--- src/rtl/cpu_run_controller_pkg.sv ---
// Shared constants for the CPU run controller.
// State codes, halt-cause codes and channel slicing helper.
package cpu_run_pkg;

  localparam logic [2:0] S_IDLE  = 3'd0;
  localparam logic [2:0] S_RESET = 3'd1;
  localparam logic [2:0] S_RUN   = 3'd2;
  localparam logic [2:0] S_CHECK = 3'd3;
  localparam logic [2:0] S_DONE  = 3'd4;

  localparam logic [1:0] HALT_NONE    = 2'b00;
  localparam logic [1:0] HALT_STALL   = 2'b01;
  localparam logic [1:0] HALT_EXT     = 2'b10;
  localparam logic [1:0] HALT_TIMEOUT = 2'b11;

  function automatic int ch_lo(
    input int k,
    input int w
  );
    return k * w;
  endfunction

endpackage

--- src/rtl/cpu_run_controller_if.sv ---
// Bundle between the run controller and its host/CPU side.
// master drives stimulus, slave is the controller.
interface cpu_run_controller_if #(
  parameter int DATA_W     = 32,
  parameter int N_CH       = 4,
  parameter int PC_W       = 32,
  parameter int MAX_CYCLES = 1500
);

  localparam int CNT_W = $clog2(MAX_CYCLES + 1);

  logic                   start;
  logic                   halt_in;
  logic [PC_W-1:0]        pc;
  logic [N_CH*DATA_W-1:0] result_data;
  logic [N_CH*DATA_W-1:0] expect_data;
  logic [N_CH-1:0]        expect_mask;

  logic                   cpu_reset;
  logic                   busy;
  logic                   done;
  logic                   pass;
  logic [N_CH-1:0]        fail_mask;
  logic [1:0]             halt_cause;
  logic [CNT_W-1:0]       cycle_count;

  modport master (
    output start,
    output halt_in,
    output pc,
    output result_data,
    output expect_data,
    output expect_mask,
    input  cpu_reset,
    input  busy,
    input  done,
    input  pass,
    input  fail_mask,
    input  halt_cause,
    input  cycle_count
  );

  modport slave (
    input  start,
    input  halt_in,
    input  pc,
    input  result_data,
    input  expect_data,
    input  expect_mask,
    output cpu_reset,
    output busy,
    output done,
    output pass,
    output fail_mask,
    output halt_cause,
    output cycle_count
  );

endinterface

--- src/rtl/cpu_run_controller_halt_detector.sv ---
// PC stagnation detector: flags the cycle on which the PC has
// held one value for STALL_LIMIT consecutive enabled cycles.
module halt_detector #(
  parameter int PC_W        = 32,
  parameter int STALL_LIMIT = 16
) (
  input  logic            clk,
  input  logic            reset,
  input  logic            clear,
  input  logic            enable,
  input  logic [PC_W-1:0] pc,
  output logic            stalled
);

  localparam int SW = $clog2(STALL_LIMIT);
  localparam logic [SW-1:0] CNT_TOP = SW'(STALL_LIMIT - 1);
  localparam logic [SW-1:0] CNT_HIT = SW'(STALL_LIMIT - 2);

  logic [PC_W-1:0] prev_pc;
  logic            prev_vld;
  logic [SW-1:0]   cnt;
  logic            same;

  // The first enabled cycle only captures a reference PC.
  assign same    = prev_vld && (pc == prev_pc);
  assign stalled = enable && same && (cnt == CNT_HIT);

  always_ff @(posedge clk or negedge reset) begin
    if (!reset) begin
      prev_pc  <= '0;
      prev_vld <= 1'b0;
      cnt      <= '0;
    end else if (clear) begin
      prev_pc  <= '0;
      prev_vld <= 1'b0;
      cnt      <= '0;
    end else if (enable) begin
      prev_pc  <= pc;
      prev_vld <= 1'b1;
      if (!same)
        cnt <= '0;
      else if (cnt != CNT_TOP)
        cnt <= cnt + 1'b1;
    end
  end

endmodule

--- src/rtl/cpu_run_controller.sv ---
// Run harness: sequences CPU reset, times the run, detects
// completion and checks watched registers against expectations.
module cpu_run_controller
  import cpu_run_pkg::*;
#(
  parameter int DATA_W      = 32,
  parameter int N_CH        = 4,
  parameter int PC_W        = 32,
  parameter int RST_CYCLES  = 2,
  parameter int MAX_CYCLES  = 1500,
  parameter int STALL_LIMIT = 16,
  parameter int CNT_W       = $clog2(MAX_CYCLES + 1)
) (
  input logic                 clk,
  input logic                 reset,
  cpu_run_controller_if.slave bus
);

  localparam int RW = $clog2(RST_CYCLES + 1);
  localparam logic [RW-1:0]    RST_LAST = RW'(RST_CYCLES - 1);
  localparam logic [CNT_W-1:0] CNT_MAX  = CNT_W'(MAX_CYCLES);
  localparam logic [CNT_W-1:0] CNT_LAST = CNT_W'(MAX_CYCLES - 1);

  logic [2:0]       state;
  logic [RW-1:0]    rst_cnt;
  logic             cpu_reset_q;
  logic             busy_q;
  logic             done_q;
  logic             pass_q;
  logic [N_CH-1:0]  fail_q;
  logic [1:0]       cause_q;
  logic [CNT_W-1:0] count_q;

  logic             run;
  logic             accept;
  logic             stalled;
  logic             timeout_hit;
  logic             halt_any;
  logic [1:0]       cause_c;
  logic [N_CH-1:0]  fail_c;

  assign run         = (state == S_RUN);
  assign accept      = bus.start &&
                       ((state == S_IDLE) || (state == S_DONE));
  assign timeout_hit = (count_q == CNT_LAST);
  assign halt_any    = run && (cause_c != HALT_NONE);

  always_comb begin
    cause_c = HALT_NONE;
    priority case (1'b1)
      bus.halt_in: cause_c = HALT_EXT;
      stalled:     cause_c = HALT_STALL;
      timeout_hit: cause_c = HALT_TIMEOUT;
      default:     cause_c = HALT_NONE;
    endcase
  end

  for (genvar k = 0; k < N_CH; k++) begin : g_cmp
    localparam int LO = ch_lo(k, DATA_W);
    assign fail_c[k] = bus.expect_mask[k] &&
      (bus.result_data[LO +: DATA_W] !=
       bus.expect_data[LO +: DATA_W]);
  end

  halt_detector #(
    .PC_W       (PC_W),
    .STALL_LIMIT(STALL_LIMIT)
  ) u_halt (
    .clk    (clk),
    .reset  (reset),
    .clear  (accept),
    .enable (run),
    .pc     (bus.pc),
    .stalled(stalled)
  );

  always_ff @(posedge clk or negedge reset) begin
    if (!reset) begin
      state       <= S_IDLE;
      rst_cnt     <= '0;
      cpu_reset_q <= 1'b1;
      busy_q      <= 1'b0;
      done_q      <= 1'b0;
      pass_q      <= 1'b0;
      fail_q      <= '0;
      cause_q     <= HALT_NONE;
      count_q     <= '0;
    end else if (accept) begin
      state       <= S_RESET;
      rst_cnt     <= '0;
      cpu_reset_q <= 1'b1;
      busy_q      <= 1'b1;
      done_q      <= 1'b0;
      pass_q      <= 1'b0;
      fail_q      <= '0;
      cause_q     <= HALT_NONE;
      count_q     <= '0;
    end else begin
      unique case (state)
        S_IDLE: begin
          cpu_reset_q <= 1'b1;
        end
        S_RESET: begin
          if (rst_cnt == RST_LAST) begin
            state       <= S_RUN;
            cpu_reset_q <= 1'b0;
          end else begin
            rst_cnt <= rst_cnt + 1'b1;
          end
        end
        S_RUN: begin
          if (count_q != CNT_MAX)
            count_q <= count_q + 1'b1;
          if (halt_any) begin
            state   <= S_CHECK;
            cause_q <= cause_c;
          end
        end
        S_CHECK: begin
          fail_q <= fail_c;
          pass_q <= (cause_q != HALT_TIMEOUT) &&
                    (fail_c == '0);
          busy_q <= 1'b0;
          done_q <= 1'b1;
          state  <= S_DONE;
        end
        S_DONE: begin
          done_q <= 1'b1;
        end
        default: begin
          state       <= S_IDLE;
          cpu_reset_q <= 1'b1;
          busy_q      <= 1'b0;
          done_q      <= 1'b0;
        end
      endcase
    end
  end

  assign bus.cpu_reset   = cpu_reset_q;
  assign bus.busy        = busy_q;
  assign bus.done        = done_q;
  assign bus.pass        = pass_q;
  assign bus.fail_mask   = fail_q;
  assign bus.halt_cause  = cause_q;
  assign bus.cycle_count = count_q;

endmodule
--- src/flat_wrapper.sv ---
// flat-port wrapper written by rule: the top's interface ports become plain ports
module cpu_run_controller_flat import cpu_run_pkg::*;
#(
  parameter int DATA_W      = 32,
  parameter int N_CH        = 4,
  parameter int PC_W        = 32,
  parameter int RST_CYCLES  = 2,
  parameter int MAX_CYCLES  = 1500,
  parameter int STALL_LIMIT = 16,
  parameter int CNT_W       = $clog2(MAX_CYCLES + 1)
)
  (clk, reset, bus_start, bus_halt_in, bus_pc, bus_result_data, bus_expect_data, bus_expect_mask, bus_cpu_reset, bus_busy, bus_done, bus_pass, bus_fail_mask, bus_halt_cause, bus_cycle_count);
  cpu_run_controller_if #(.DATA_W(DATA_W), .N_CH(N_CH), .PC_W(PC_W), .MAX_CYCLES(MAX_CYCLES)) bus_i ();
  input logic clk;
  input logic reset;
  input wire logic [$bits(bus_i.start)-1:0] bus_start;
  input wire logic [$bits(bus_i.halt_in)-1:0] bus_halt_in;
  input wire logic [$bits(bus_i.pc)-1:0] bus_pc;
  input wire logic [$bits(bus_i.result_data)-1:0] bus_result_data;
  input wire logic [$bits(bus_i.expect_data)-1:0] bus_expect_data;
  input wire logic [$bits(bus_i.expect_mask)-1:0] bus_expect_mask;
  output wire logic [$bits(bus_i.cpu_reset)-1:0] bus_cpu_reset;
  output wire logic [$bits(bus_i.busy)-1:0] bus_busy;
  output wire logic [$bits(bus_i.done)-1:0] bus_done;
  output wire logic [$bits(bus_i.pass)-1:0] bus_pass;
  output wire logic [$bits(bus_i.fail_mask)-1:0] bus_fail_mask;
  output wire logic [$bits(bus_i.halt_cause)-1:0] bus_halt_cause;
  output wire logic [$bits(bus_i.cycle_count)-1:0] bus_cycle_count;
  assign bus_i.start = bus_start;
  assign bus_i.halt_in = bus_halt_in;
  assign bus_i.pc = bus_pc;
  assign bus_i.result_data = bus_result_data;
  assign bus_i.expect_data = bus_expect_data;
  assign bus_i.expect_mask = bus_expect_mask;
  assign bus_cpu_reset = bus_i.cpu_reset;
  assign bus_busy = bus_i.busy;
  assign bus_done = bus_i.done;
  assign bus_pass = bus_i.pass;
  assign bus_fail_mask = bus_i.fail_mask;
  assign bus_halt_cause = bus_i.halt_cause;
  assign bus_cycle_count = bus_i.cycle_count;
  cpu_run_controller #(.DATA_W(DATA_W), .N_CH(N_CH), .PC_W(PC_W), .RST_CYCLES(RST_CYCLES), .MAX_CYCLES(MAX_CYCLES), .STALL_LIMIT(STALL_LIMIT), .CNT_W(CNT_W)) u_core (.clk(clk), .reset(reset), .bus(bus_i));
endmodule
--- config.mk ---
export PLATFORM = asap7
export DESIGN_NAME = cpu_run_controller_flat
export DESIGN_NICKNAME = d
export VERILOG_FILES = /design/src/rtl/cpu_run_controller_pkg.sv /design/src/rtl/cpu_run_controller_if.sv /design/src/rtl/cpu_run_controller_halt_detector.sv /design/src/rtl/cpu_run_controller.sv /design/src/flat_wrapper.sv
export SDC_FILE = /design/constraint.sdc
export NUM_CORES = 1
export LEC_CHECK = 0
export BUFFER_PORTS_ARGS = -buffer_cell BUFx4_ASAP7_75t_R
export CAP_MARGIN = 20
export CORE_ASPECT_RATIO = 0.7
export CORE_UTILIZATION = 50
export CORNER = TC
export DETAILED_ROUTE_END_ITERATION = 8
export PLACE_DENSITY = 0.84
export REMOVE_ABC_BUFFERS = 1
export SYNTH_ARGS = -nofsm -noshare
export SYNTH_HDL_FRONTEND = slang
export SYNTH_HIERARCHICAL = 1
export SYNTH_MINIMUM_KEEP_SIZE = 0
export SYNTH_SLANG_ARGS = --single-unit
--- constraint.sdc ---
# times in ps, capacitances in fF
create_clock -name clk -period 750 [get_ports clk]
set_input_delay 150 -clock clk [delete_from_list [all_inputs] [get_ports clk]]
set_output_delay 150 -clock clk [all_outputs]
set_load 1 [all_outputs]
==> results of run 1 <==
-- synthesized netlist by cell type --
cell type / n / share of area [%]
XNOR2x1: 1 / 0.22
NOR2x1: 8 / 0.89
OR3x1: 8 / 0.89
AND5x1: 3 / 0.44
XOR2x1: 1 / 0.22
NAND2x1: 53 / 5.9
OR4x2: 1 / 0.15
AO32x1: 1 / 0.15
NAND3x1: 2 / 0.41
AO22x2: 1 / 0.18
AND5x2: 1 / 0.37
AO221x2: 1 / 0.20
AO22x1: 2 / 0.33
OR4x1: 28 / 3.6
AOI22x1: 3 / 0.55
AO21x1: 11 / 1.2
OA21x2: 6 / 0.77
AOI21x1: 4 / 0.59
AND2x2: 6 / 0.66
AND3x2: 1 / 0.13
AND4x1: 11 / 1.4
AO221x1: 6 / 1.1
AND3x1: 9 / 1.0
OAI21x1: 8 / 1.2
OAI22x1: 9 / 1.7
DFFASRHQNx1: 63 / 30
MAJx2: 1 / 0.17
INVx2: 1 / 0.074
NOR3x1: 1 / 0.20
INVx1: 47 / 2.6
OA211x2: 42 / 6.2
BUFx6f: 1 / 0.18
XNOR2x2: 6 / 1.2
AO21x2: 3 / 0.39
TIEHIx1: 2 / 0.11
XOR2x2: 138 / 28
OR2x2: 15 / 1.7
OR5x1: 21 / 3.1
BUFx2: 14 / 1.3
OA22x2: 2 / 0.37
-- layout make-up --
cell class / count / area, µm² / share of cell area (%)
Tie cell: 63 / 2.76 / 2.36
Inverter: 48 / 2.13 / 1.83
Sequential cell: 63 / 23.9 / 20.5
Timing Repair Buffer: 316 / 32.3 / 27.7
Multi-Input combinational cell: 414 / 51.8 / 44.4
Clock buffer: 12 / 1.53 / 1.31
Tap cell: 76 / 2.22 / 1.90
-- cells by family (layout without fill, tap and decap cells) --
group                    count (synthesis)  in the layout  share of synthesized area [%]
buffers and inverters                   63            376                           4.15
flip-flops                              63             63                           30.2
XOR/XNOR                               146            146                           29.7
other                                    2             63                          0.111
adder cells (fa/ha/maj)                  1              1                          0.166
AO/OA/AOI/OAI                           99             99                           14.9
AND/OR/NAND/NOR                        168            168                           20.8
-- final timing paths --
kind                                        endpoint  cells after the start                    start  slack [ps]
setup reg to reg                u_core/u_halt/cnt[0]                      9          u_core/state[1]         247
max in group asynchronous       u_core/bus.cpu_reset                      1                    reset         554
hold / removal               u_core/bus.fail_mask[3]                      1  u_core/bus.fail_mask[3]          57
setup / recovery                u_core/u_halt/cnt[0]                      9          u_core/state[1]         247
min in group asynchronous  u_core/u_halt/prev_pc[29]                      1                    reset         108
hold reg to reg              u_core/bus.fail_mask[3]                      1  u_core/bus.fail_mask[3]          57
-- power breakdown --
part | switching, mW | total (mW) | leakage, nW | internal, mW
logic | 0.100 | 0.258 | 82.2 | 0.157
clock network | 0.0327 | 0.0709 | 2.00 | 0.0382
registers | 0.0354 | 0.152 | 9.71 | 0.117
total | 0.168 | 0.481 | 93.9 | 0.312
-- sequential cells by signal, indices dropped and copies added (netlist names) --
name / flops
u_core/rst_cnt: 2
u_core/u_halt/prev_vld: 1
u_core/u_halt/prev_pc: 32
u_core/u_halt/cnt: 4
u_core/bus.pass: 1
u_core/bus.cpu_reset: 1
u_core/bus.done: 1
u_core/bus.cycle_count: 11
u_core/bus.halt_cause: 2
u_core/state: 3
u_core/bus.fail_mask: 4
u_core/bus.busy: 1
-- per-stage QoR --
step	hold WS [ps]	cell area, µm²	utilization [%]	setup WS [ps]
finish	56.8	117	75.9	247
global route	58.8	117	75.9	234
CTS	57.1	117	75.9	253
detailed placement	57.6	115	74.9	197
global placement	57.2	115	74.9	205
floorplan	55.1	80.5	-	263
-- worst max-delay path, cell delays in order (launching register included) --
cell	delay, ps
DFFASRHQNx1	91
NAND2x1	35
OR2x2	48
INVx1	40
INVx1	102
NAND2x1	18
OR5x1	49
OR4x2	58
NAND2x1	16
OA21x2	24
-- routing by layer --
metal	vias up	share of wire, %	wire length, µm
M4	215	16	383
M6	0	0	0
M1	2590	-	-
M3	705	42	1020
M5	0	11	255
M7	-	0	0
M2	3670	31	756
==> results.md, run 1 <==
* Run status: completed
* Number of buffers inserted for hold repair after clock tree synthesis at 0
* Detailed router's first-iteration violation count at between 150 and 200
* Top Ports at between 300 and 400
* Total power at 0.481 mW
* Post-Route WL at 2420 µm
* Pre-antenna DRT Iters at 4
* Maximum number of pins on one net before global-route repair at 65
* # DRC at 0
* Most common cell after layout, fill and taps aside: BUFx4
* Count of vias placed by the detailed router at 7180
* Final HPWL DP at 2090 µm
* Avg Synthesized Cell Area at around 0.15 µm²
* Number of sinks driven by the clock tree at between 60 and 70
* Cell Area, Synth at approximately 79 µm²
* Y dimension of the die at between 10 and 15 µm
* Arrival time at the worst endpoint at approximately 550 ps
* Number of filler cells placed in the layout at about 760
* Buffer levels on the longest clock path at 2
* Total CTS buffers at 9
* Post-Route Setup TNS at 0 ps
* Total congestion overflow at 0
* Post-synthesis cell count at around 540
* Gpl congestion at slightly below 0.6
* Die boundary width at 17.0 µm
* Layout Cells excl Fill at between 900 and 1000
* Yosys warnings at 34
* Most Crowded Layer GR: M2
* Final Max Tran Viols at 0
* Least-Margin Pin Slew at around 320 ps
* Part of the cycle the worst path needs at between 60 and 70%
* Syn-to-layout area delta at 47.5%
* Fraction of final layout cells with drive strength greater than 1 at slightly above 60%
* Number of core rows at 38
* Critical Path End Type: flop
* Fraction of M4 tracks used by global routing at between 6 and 7%
* Cell variety after synth at 40
* Area of the die at 213 µm²
* H-tree lvl count at 3
* Clock-pin slew on the worst setup and hold paths at about 20 ps
* Final nets at about 1200
* Min cycle time layout at 503 ps
* Critical path launch point type: flop
* Commonest cells after routing, fill and taps aside: BUFx4 (325), XOR2x2 (138), DFFASRHQNx1 (63), TIEHIx1 (63), NAND2x1 (53)
* Post-DR wirelength/cell at around 2.4 µm
* Max Cap Viol at 0
* Power per cell area at a little over 4000 nW/µm²
* All-Layer GR Usage at about an eighth
* CORE AREA at about 150 µm²
* LEAKAGE at between 90 and 100 nW
* GR Layer Usage M3 at around 25%
* Vias in the first global route at 6966
* Fmax at ~2.0 GHz
* VDD IR max at between 1500 and 2000 µV
* HP Class: reg -> reg
* Clock latency at the later pin of the worst-skew pair at a little over 60 ps
* Yosys reg bits at 63
* Sequential fraction of the synthesis area at 30.2%
* Count of endpoints failing hold in the final timing report at 0
* Data required time of the critical path at between 700 and 800 ps
* Post-DR vias/cell at a little over 7
* Wire length of the first global-routing pass at 3530 µm
* Clock tree from TritonCTS: done
* Grt M2 use at between 20% and 30%
* Initial Util at between 50% and 60%
* Rel. slew slack at less than 1%
* Max Fanout on Critical Path at 34
* Count of final setup violators at 0
* Setup repair after global routing missed its margin: no
* Count of antenna diodes in the layout at 0
* # port buffers at approximately 320
* Worst setup path class: reg -> reg
* Clock root buffer: BUFx4
* Instance count after placement with tap cells included at 980
* DRT antenna net count at 0
* Number of setup buffers added after CTS at 0
* PostCTS Resize Cnt at 0
* Layout Skew at 4.04 ps
(Power assumes the default switching activity.)
==> run 2: changes to the inputs <==
--- a/config.mk
+++ b/config.mk
@@ -5,13 +5,14 @@
 export SDC_FILE = /design/constraint.sdc
 export NUM_CORES = 1
 export LEC_CHECK = 0
+export ABC_AREA = 1
 export BUFFER_PORTS_ARGS = -buffer_cell BUFx4_ASAP7_75t_R
 export CAP_MARGIN = 20
 export CORE_ASPECT_RATIO = 0.7
 export CORE_UTILIZATION = 50
 export CORNER = TC
 export DETAILED_ROUTE_END_ITERATION = 8
-export PLACE_DENSITY = 0.84
+export PLACE_DENSITY = 0.81
 export REMOVE_ABC_BUFFERS = 1
 export SYNTH_ARGS = -nofsm -noshare
 export SYNTH_HDL_FRONTEND = slang
==> constraint.sdc (replaced) <==
# times in ps, capacitances in fF
create_clock -name clk -period 500 [get_ports clk]
set_input_delay 100 -clock clk [delete_from_list [all_inputs] [get_ports clk]]
set_output_delay 100 -clock clk [all_outputs]
set_load 1 [all_outputs]
==> run 2 against run 1 <==
Via count increased by 3.0%. Sequential share of layout area decreased by 2.1 points. Synthesized area increased by 15%. Core utilization decreased by 3.1 points. Die area increased by 13%. Hold slack got worse by 3.4 ps. Largest cell class unchanged. Sequential power increased by 64%. Global-route usage decreased by 1.6 points. Final cell count increased by 16%. Routed wire length decreased by 2.2%. Combinational power increased by 86%.
==> results.md, run 2 <==
* # port buffers at 316 (unchanged)
* Detailed router's first-iteration violation count at 95 (-45%)
* Final nets at 1359 (+12%)
* Predominant post-synthesis flop cell: DFFASRHQNx1
* Die boundary width at 18.1 µm (+6.5%)
* LEAKAGE at 99.0 nW (+5.5%)
* Post-synthesis cell count at 681 (+26%)
* M3 wire length at 899 µm (-12%)
* M4 Routed Length at 407 µm (+6.3%)
* Y dimension of the die at 13.3 µm (+6.2%)
* Gpl congestion at 0.571 (-3.6%)
* Run status: completed
* Clock tree from TritonCTS: done
* Total CTS buffers at 9 (unchanged)
* Syn-to-layout area delta at 42.4%
* Max Cap Viol at 0 (unchanged)
* Buffer levels on the longest clock path at 2 (unchanged)
* Least-Margin Pin Slew at 191 ps (-128 ps)
* Clock latency at the later pin of the worst-skew pair at 62 ps (about the same)
* Startpoint of the most critical register-to-register path: u_core/u_halt/prev_pc[9]
* Tightest hold margin at 53.4 ps (-3.44 ps)
* Power per cell area at 6510 nW/µm² (+58%)
* Endpoint of the most critical register-to-register path: u_core/bus.halt_cause[1]
* Data required time of the critical path at 554 ps (-240 ps)
* Post-Route WL at 2370 µm (-2.2%)
* Setup repair after global routing missed its margin: no
* Top Ports at 317 (unchanged)
* Synth async-reset ratio at 100% (unchanged)
* Yosys warnings at 34 (unchanged)
* HP Class: in -> async
* Top area cells in the synthesized netlist: DFFASRHQNx1 (26%), XOR2x2 (19%), NOR2x1 (11%)
* Number of filler cells placed in the layout at 989 (+30%)
* Number of sinks driven by the clock tree at 63 (unchanged)
* Number of setup buffers added after CTS at 0 (unchanged)
* Number of buffers inserted for hold repair after clock tree synthesis at 0 (unchanged)
* Area of the die at 241 µm² (+13%)
* Maximum number of pins on one net before global-route repair at 64 (-1.5%)
* Post-Route Setup TNS at 0 ps (unchanged)
* VDD IR max at 3290 µV (+100%)
* Yosys reg bits at 63 (unchanged)
* PostCTS Resize Cnt at 0 (unchanged)
* Sequential fraction of the synthesis area at 26.2% (-4.0 points)
* Rel. slew slack at 40.2% (+40 points)
* Cell Area, Synth at 91.1 µm² (+15%)
* Clock-pin slew on the worst setup and hold paths at 21 ps (about the same)
* Final HPWL DP at 2100 µm (+0.94%)
* Commonest cells after routing, fill and taps aside: BUFx4 (325), NOR2x1 (114), XOR2x2 (109), NAND2x1 (88), INVx1 (77)
* Area share of the leading cell type in the synthesized netlist at 26.2% (-4.0 points)
* CP startpoint: u_core/u_halt/prev_pc[9]
* Min cycle time layout at 395 ps (-108 ps)
* Post-DR wirelength/cell at 2.06 µm (-16%)
* Final Max Tran Viols at 0 (unchanged)
* Pre-antenna DRT Iters at 3 (-1)
* Worst setup path class: reg -> reg
* Fraction of final layout cells with drive strength greater than 1 at 48.7% (-12 points)
* Count of antenna diodes in the layout at 0 (unchanged)
* Minimum setup slack among reg-to-reg paths at 105 ps (-142 ps)
* # DRC at 0 (unchanged)
* Critical path launch point type: flop
* Most common cell after layout, fill and taps aside: BUFx4
* Clock root buffer: BUFx4
* H-tree lvl count at 3 (unchanged)
* All-Layer GR Usage at 11.7% (-1.6 points)
* Worst reg-to-reg path cell count at 15 (+6)
* Most repeated cell in the gate-level netlist after synthesis: NOR2x1
* Max Fanout on Critical Path at 5 (-85%)
* Count of vias placed by the detailed router at 7394 (+3.0%)
* Total congestion overflow at 0 (unchanged)
* Part of the cycle the worst path needs at 79.0% (+12 points)
* CORE AREA at 178 µm² (+16%)
* Avg Synthesized Cell Area at 0.134 µm² (-8.2%)
* Fmax at 2.53 GHz (+27%)
* Detailed-routing wirelength on M2 at 772 µm (+2.1%)
* Post-DR vias/cell at 6.44 (-11%)
* Number of core rows at 41 (+7.9%)
* CP endpoint: u_core/bus.halt_cause[1]
* Layout Skew at 3.91 ps (-0.129 ps)
* Count of final setup violators at 0 (unchanged)
* Most area-hungry cell type in the Yosys netlist: DFFASRHQNx1
* Wire length of the first global-routing pass at 3520 µm (-0.54%)
* Critical Path End Type: flop
* DRT antenna net count at 0 (unchanged)
* Top cell types by occurrence after synthesis: NOR2x1 (114), XOR2x2 (109), NAND2x1 (88)
* Register bank with the most flops: u_core/u_halt/prev_pc
* Count of endpoints failing hold in the final timing report at 0 (unchanged)
* Vias in the first global route at 6866 (-1.4%)
* Cell variety after synth at 38 (-5.0%)
* Arrival time at the worst endpoint at 449 ps (-98 ps)
* Initial Util at 51.2% (-0.35 points)
* Max reg flops at 32 (unchanged)
==> run 2: power by group <==
| group | switching (mW) | internal [mW] | leakage (nW) |
|---|---|---|---|
| clock network | 0.0529 | 0.0605 | 2.21 |
| logic | 0.233 | 0.247 | 86.9 |
| registers | 0.0565 | 0.194 | 9.91 |
==> run 2: metrics by stage <==
| step | utilization [%] | cells | power, mW | setup slack, ps | instance area [µm²] |
|---|---|---|---|---|---|
| 2_1_floorplan | - | 733 | 0.584 | 100 | 93.1 |
| 3_3_place_gp | 71.8 | 1134 | 0.729 | 62.0 | 128 |
| 3_5_place_dp | 71.8 | 1134 | 0.734 | 58.9 | 128 |
| 4_1_cts | 72.8 | 1149 | 0.846 | 105 | 130 |
| 5_1_grt | 72.8 | 1149 | 0.877 | 82.4 | 130 |
| 6_report | 72.8 | 1149 | 0.844 | 105 | 130 |
==> run 2: cells by family after synthesis <==
family	after synthesis	synth area share, %
other	2	0.0960
buffers and inverters	95	5.15
xor gates and xnor gates	146	25.7
and+or+nand+nor	284	30.4
DFF	63	26.2
AOI/OAI and AO/OA	91	12.5
==> run 2: routing by layer <==
layer  global-route usage (%)  vias to the layer above  part of all wire, %
M3                       19.2                      658                   38
M7                          0                        -                    0
M2                       25.2                     3609                   33
M4                       6.88                      268                   17
M1                          -                     2855                    -
M6                          0                        0                    0
M5                       7.85                        4                   12
==> run 2: worst min path at each step <==
stage                                  from                        end  slack, ps  depth (start not counted)
floorplan           u_core/bus.fail_mask[3]    u_core/bus.fail_mask[3]         56                          1
global placement    u_core/bus.fail_mask[2]    u_core/bus.fail_mask[2]         57                          1
detailed placement  u_core/bus.fail_mask[0]    u_core/bus.fail_mask[0]         58                          1
CTS                 u_core/bus.fail_mask[0]    u_core/bus.fail_mask[0]         58                          1
global route                          reset  u_core/u_halt/prev_pc[29]         52                          1
finish                                reset  u_core/u_halt/prev_pc[29]         53                          1
==> run 2: layout make-up <==
class | count | area, µm² | share of cell area (%)
Sequential cell | 63 | 23.9 | 18.4
Tap cell | 82 | 2.39 | 1.84
Multi-Input combinational cell | 521 | 62.5 | 48.1
Inverter | 86 | 3.97 | 3.06
Timing Repair Buffer | 319 | 32.5 | 25.1
Tie cell | 63 | 2.76 | 2.12
Clock inverter | 2 | 0.160 | 0.124
Clock buffer | 13 | 1.62 | 1.25
==> run 2: worst max-delay path: stages (launching register included) <==
cell,delay [ps]
DFFASRHQNx1,78
NAND2x1,36
OAI21x1,18
NOR2x1,14
NAND2x1,13
NOR2x1,14
NAND2x1,16
NOR3x2,24
AND3x1,30
INVx1,14
AND4x1,22
NAND2x1,21
AND3x1,36
AOI21x1,15
INVx1,23
AOI21x1,12
==> run 3: changes to the inputs <==
--- a/config.mk
+++ b/config.mk
@@ -9,10 +9,10 @@
 export BUFFER_PORTS_ARGS = -buffer_cell BUFx4_ASAP7_75t_R
 export CAP_MARGIN = 20
 export CORE_ASPECT_RATIO = 0.7
-export CORE_UTILIZATION = 50
+export CORE_UTILIZATION = 45
 export CORNER = TC
 export DETAILED_ROUTE_END_ITERATION = 8
-export PLACE_DENSITY = 0.81
+export PLACE_DENSITY = 0.77
 export REMOVE_ABC_BUFFERS = 1
 export SYNTH_ARGS = -nofsm -noshare
 export SYNTH_HDL_FRONTEND = slang
==> constraint.sdc (replaced) <==
# times in ps, capacitances in fF
create_clock -name clk -period 340 [get_ports clk]
set_input_delay 68 -clock clk [delete_from_list [all_inputs] [get_ports clk]]
set_output_delay 68 -clock clk [all_outputs]
set_load 1 [all_outputs]
==> run 3 against run 2 <==
The flow now finishes with violations (negative setup slack). Via count rose by 3.1%. Sequential share of layout area shrank 0.77 points. Total power rose by 58%. Core utilization down 4.1 points. Critical path depth unchanged. Global-route usage is 0.65 points lower. Final cell count is 5.7% higher. Maximum frequency rose by 10%. Critical path type unchanged. Critical endpoint unchanged. Largest power group unchanged.
==> results.md, run 3 (synthesized netlist as in run 2, its figures left out) <==
* Power per cell area at 9830 nW/µm² (+51%)
* Library cell contributing the largest single delay on the critical path: DFFASRHQNx1
* Worst setup path class: reg -> reg
* GR Layer Usage M3 at 18.4% (-0.78 points)
* Final design utilization at 68.8% (-4.1 points)
* Clock root buffer: BUFx4
* H-tree lvl count at 3 (unchanged)
* Count of vias placed by the detailed router at 7625 (+3.1%)
* Tightest hold margin at 25.5 ps (-27.9 ps)
* Pre-antenna DRT Iters at 4 (+1)
* Vias in the first global route at 7255 (+5.7%)
* # port buffers at 316 (unchanged)
* Wire length of the first global-routing pass at 3660 µm (+4.1%)
* Post-DR vias/cell at 6.28 (-2.4%)
* Most common cell after layout, fill and taps aside: BUFx4
* Max reg flops at 32 (unchanged)
* LEAKAGE at 107 nW (+8.3%)
* Area of the die at 264 µm² (+9.6%)
* Die boundary width at 19.0 µm (+4.8%)
* Final nets at 1420 (+4.5%)
* Worst-case setup slack after placement at -40.1 ps (-99.0 ps)
* Total CTS buffers at 9 (unchanged)
* Detailed router's first-iteration violation count at 129 (+36%)
* Critical Path Most Common Cell: NAND2x1
* Run status: finished with violations
* Maximum number of pins on one net before global-route repair at 49 (-23%)
* Most Crowded Layer GR: M2
* Total power at 1.33 mW (+58%)
* Final Max Tran Viols at 0 (unchanged)
* Post-Route WL at 2410 µm (+1.7%)
* Clock latency at the later pin of the worst-skew pair at 62 ps (about the same)
* Rel. slew slack at 64.2% (+24 points)
* M4 Routed Length at 354 µm (-13%)
* Syn-to-layout area delta at 48.6%
* Worst path setup slack after routing at -17.9 ps (-123 ps)
* Part of the cycle the worst path needs at 105% (+26 points)
* Detailed-routing wirelength on M2 at 852 µm (+10%)
* Max Cap Viol at 0 (unchanged)
* Gpl congestion at 0.615 (+7.7%)
* Fraction of final layout cells with drive strength greater than 1 at 51.6% (+2.9 points)
* Arrival time at the worst endpoint at 401 ps (-48 ps)
* All-Layer GR Usage at 11.1% (-0.65 points)
* VDD IR max at 4310 µV (+31%)
* HP Class: in -> async
* Count of antenna diodes in the layout at 0 (unchanged)
* Count of final setup violators at 3 (+3)
* Number of core rows at 43 (+4.9%)
* Grt M2 use at 24.4% (-0.79 points)
* M3 wire length at 930 µm (+3.4%)
* Y dimension of the die at 13.9 µm (+4.6%)
* Layout Skew at 3.90 ps (-0.0115 ps)
* DRT antenna net count at 0 (unchanged)
* Commonest cells after routing, fill and taps aside: BUFx4 (325), NOR2x1 (114), XOR2x2 (109), NAND2x1 (88), INVx1 (76)
* Min cycle time layout at 358 ps (-37.0 ps)
* Buffer levels on the longest clock path at 2 (unchanged)
* Count of endpoints failing hold in the final timing report at 0 (unchanged)
* Data required time of the critical path at 383 ps (-171 ps)
* Fmax at 2.79 GHz (+10%)
* Initial Util at 46.3% (-4.9 points)
* # DRC at 0 (unchanged)
* Critical Path End Type: flop
* Ordered list of cells on the worst path: NAND2x1, OAI21x1, NOR2x1, NAND2x1, NOR2x1, NAND2x1, NOR3x2, AND3x1, INVx1, AND4x1, NAND2x1, AND3x1, BUFx3, NOR2x1, AOI21x1
* Final HPWL DP at 2130 µm (+1.1%)
* Top Ports at 317 (unchanged)
* Fraction of M4 tracks used by global routing at 5.89% (-0.99 points)
* Setup repair after global routing missed its margin: yes
* Least-Margin Pin Slew at 115 ps (-76.6 ps)
* Post-DR wirelength/cell at 1.98 µm (-3.7%)
* Violated checks: negative setup slack
* Register bank with the most flops: u_core/u_halt/prev_pc
* Total congestion overflow at 0 (unchanged)
* Clock tree from TritonCTS: done
* Number of sinks driven by the clock tree at 63 (unchanged)
* CORE AREA at 197 µm² (+11%)
* Max Fanout on Critical Path at 3 (-2)
* Critical path launch point type: flop
* Number of buffers inserted for hold repair after clock tree synthesis at 0 (unchanged)
* Max stage delay on crit path at 75 ps (-4 ps)
* Clock-pin slew on the worst setup and hold paths at 21 ps (about the same)
## run 3: changes by cell type in the layout (fill, tap and decap cells not counted), sizes merged
| cell | before | now |
|---|---|---|
| BUF | 332 | 394 |
| INV | 88 | 87 |
## run 3: report_power, final
part,total (mW),switching (mW),internal [mW],leakage [nW]
clock,0.183,0.0783,0.105,2.55
combinational,0.795,0.370,0.424,94.8
sequential,0.353,0.0687,0.285,9.91
## run 3: final timing paths
kind	startpoint	end	slack [ps]	cells after the start
max	u_core/u_halt/prev_pc[9]	u_core/bus.halt_cause[1]	-18	15
min	reset	u_core/u_halt/prev_pc[29]	25	1
max reg2reg	u_core/u_halt/prev_pc[9]	u_core/bus.halt_cause[1]	-18	15
min reg2reg	u_core/bus.fail_mask[0]	u_core/bus.fail_mask[0]	57	1
max in group asynchronous	reset	u_core/state[2]	228	2
min in group clk	bus_expect_mask[3]	u_core/bus.fail_mask[3]	31	3
## run 3: what timing repair did
action,CTS,global route
pin swaps,4,2
setup endpoints to repair,3,4
setup buffers,4,0
gates resized for setup,1,0
## run 3: final cells by class
class,instances,area [µm²]
multi-input cells,521,62.5
fillers,1109,61.5
repair buffers,380,37.8
flip-flops and latches,63,23.9
inverters,86,3.98
tie cells,63,2.76
well taps,86,2.51
clock buffers,14,1.88
clock inverters,1,0.0729
## run 3: stage by stage
step                cells  setup TNS [ps]  area (µm²)
global placement     1195           -97.5         133
global route         1214           -89.8         135
finish               1214           -38.3         135
CTS                  1214           -28.2         135
floorplan             733            -302        93.1
detailed placement   1195            -103         133
## run 3: metal layers
layer  share of wire (%)  up-vias
M7                     0        -
M6                     0        0
M5                    11        4
M4                    15      254
M3                    39      612
M2                    35     3777
M1                     -     2978
## run 3: worst max-delay path, delay by kind of cell (launching register included)
kind            cells  cell delay, ps
simple gates       11             201
buf+inv             2              31
compound gates      2              30
flops               1              75
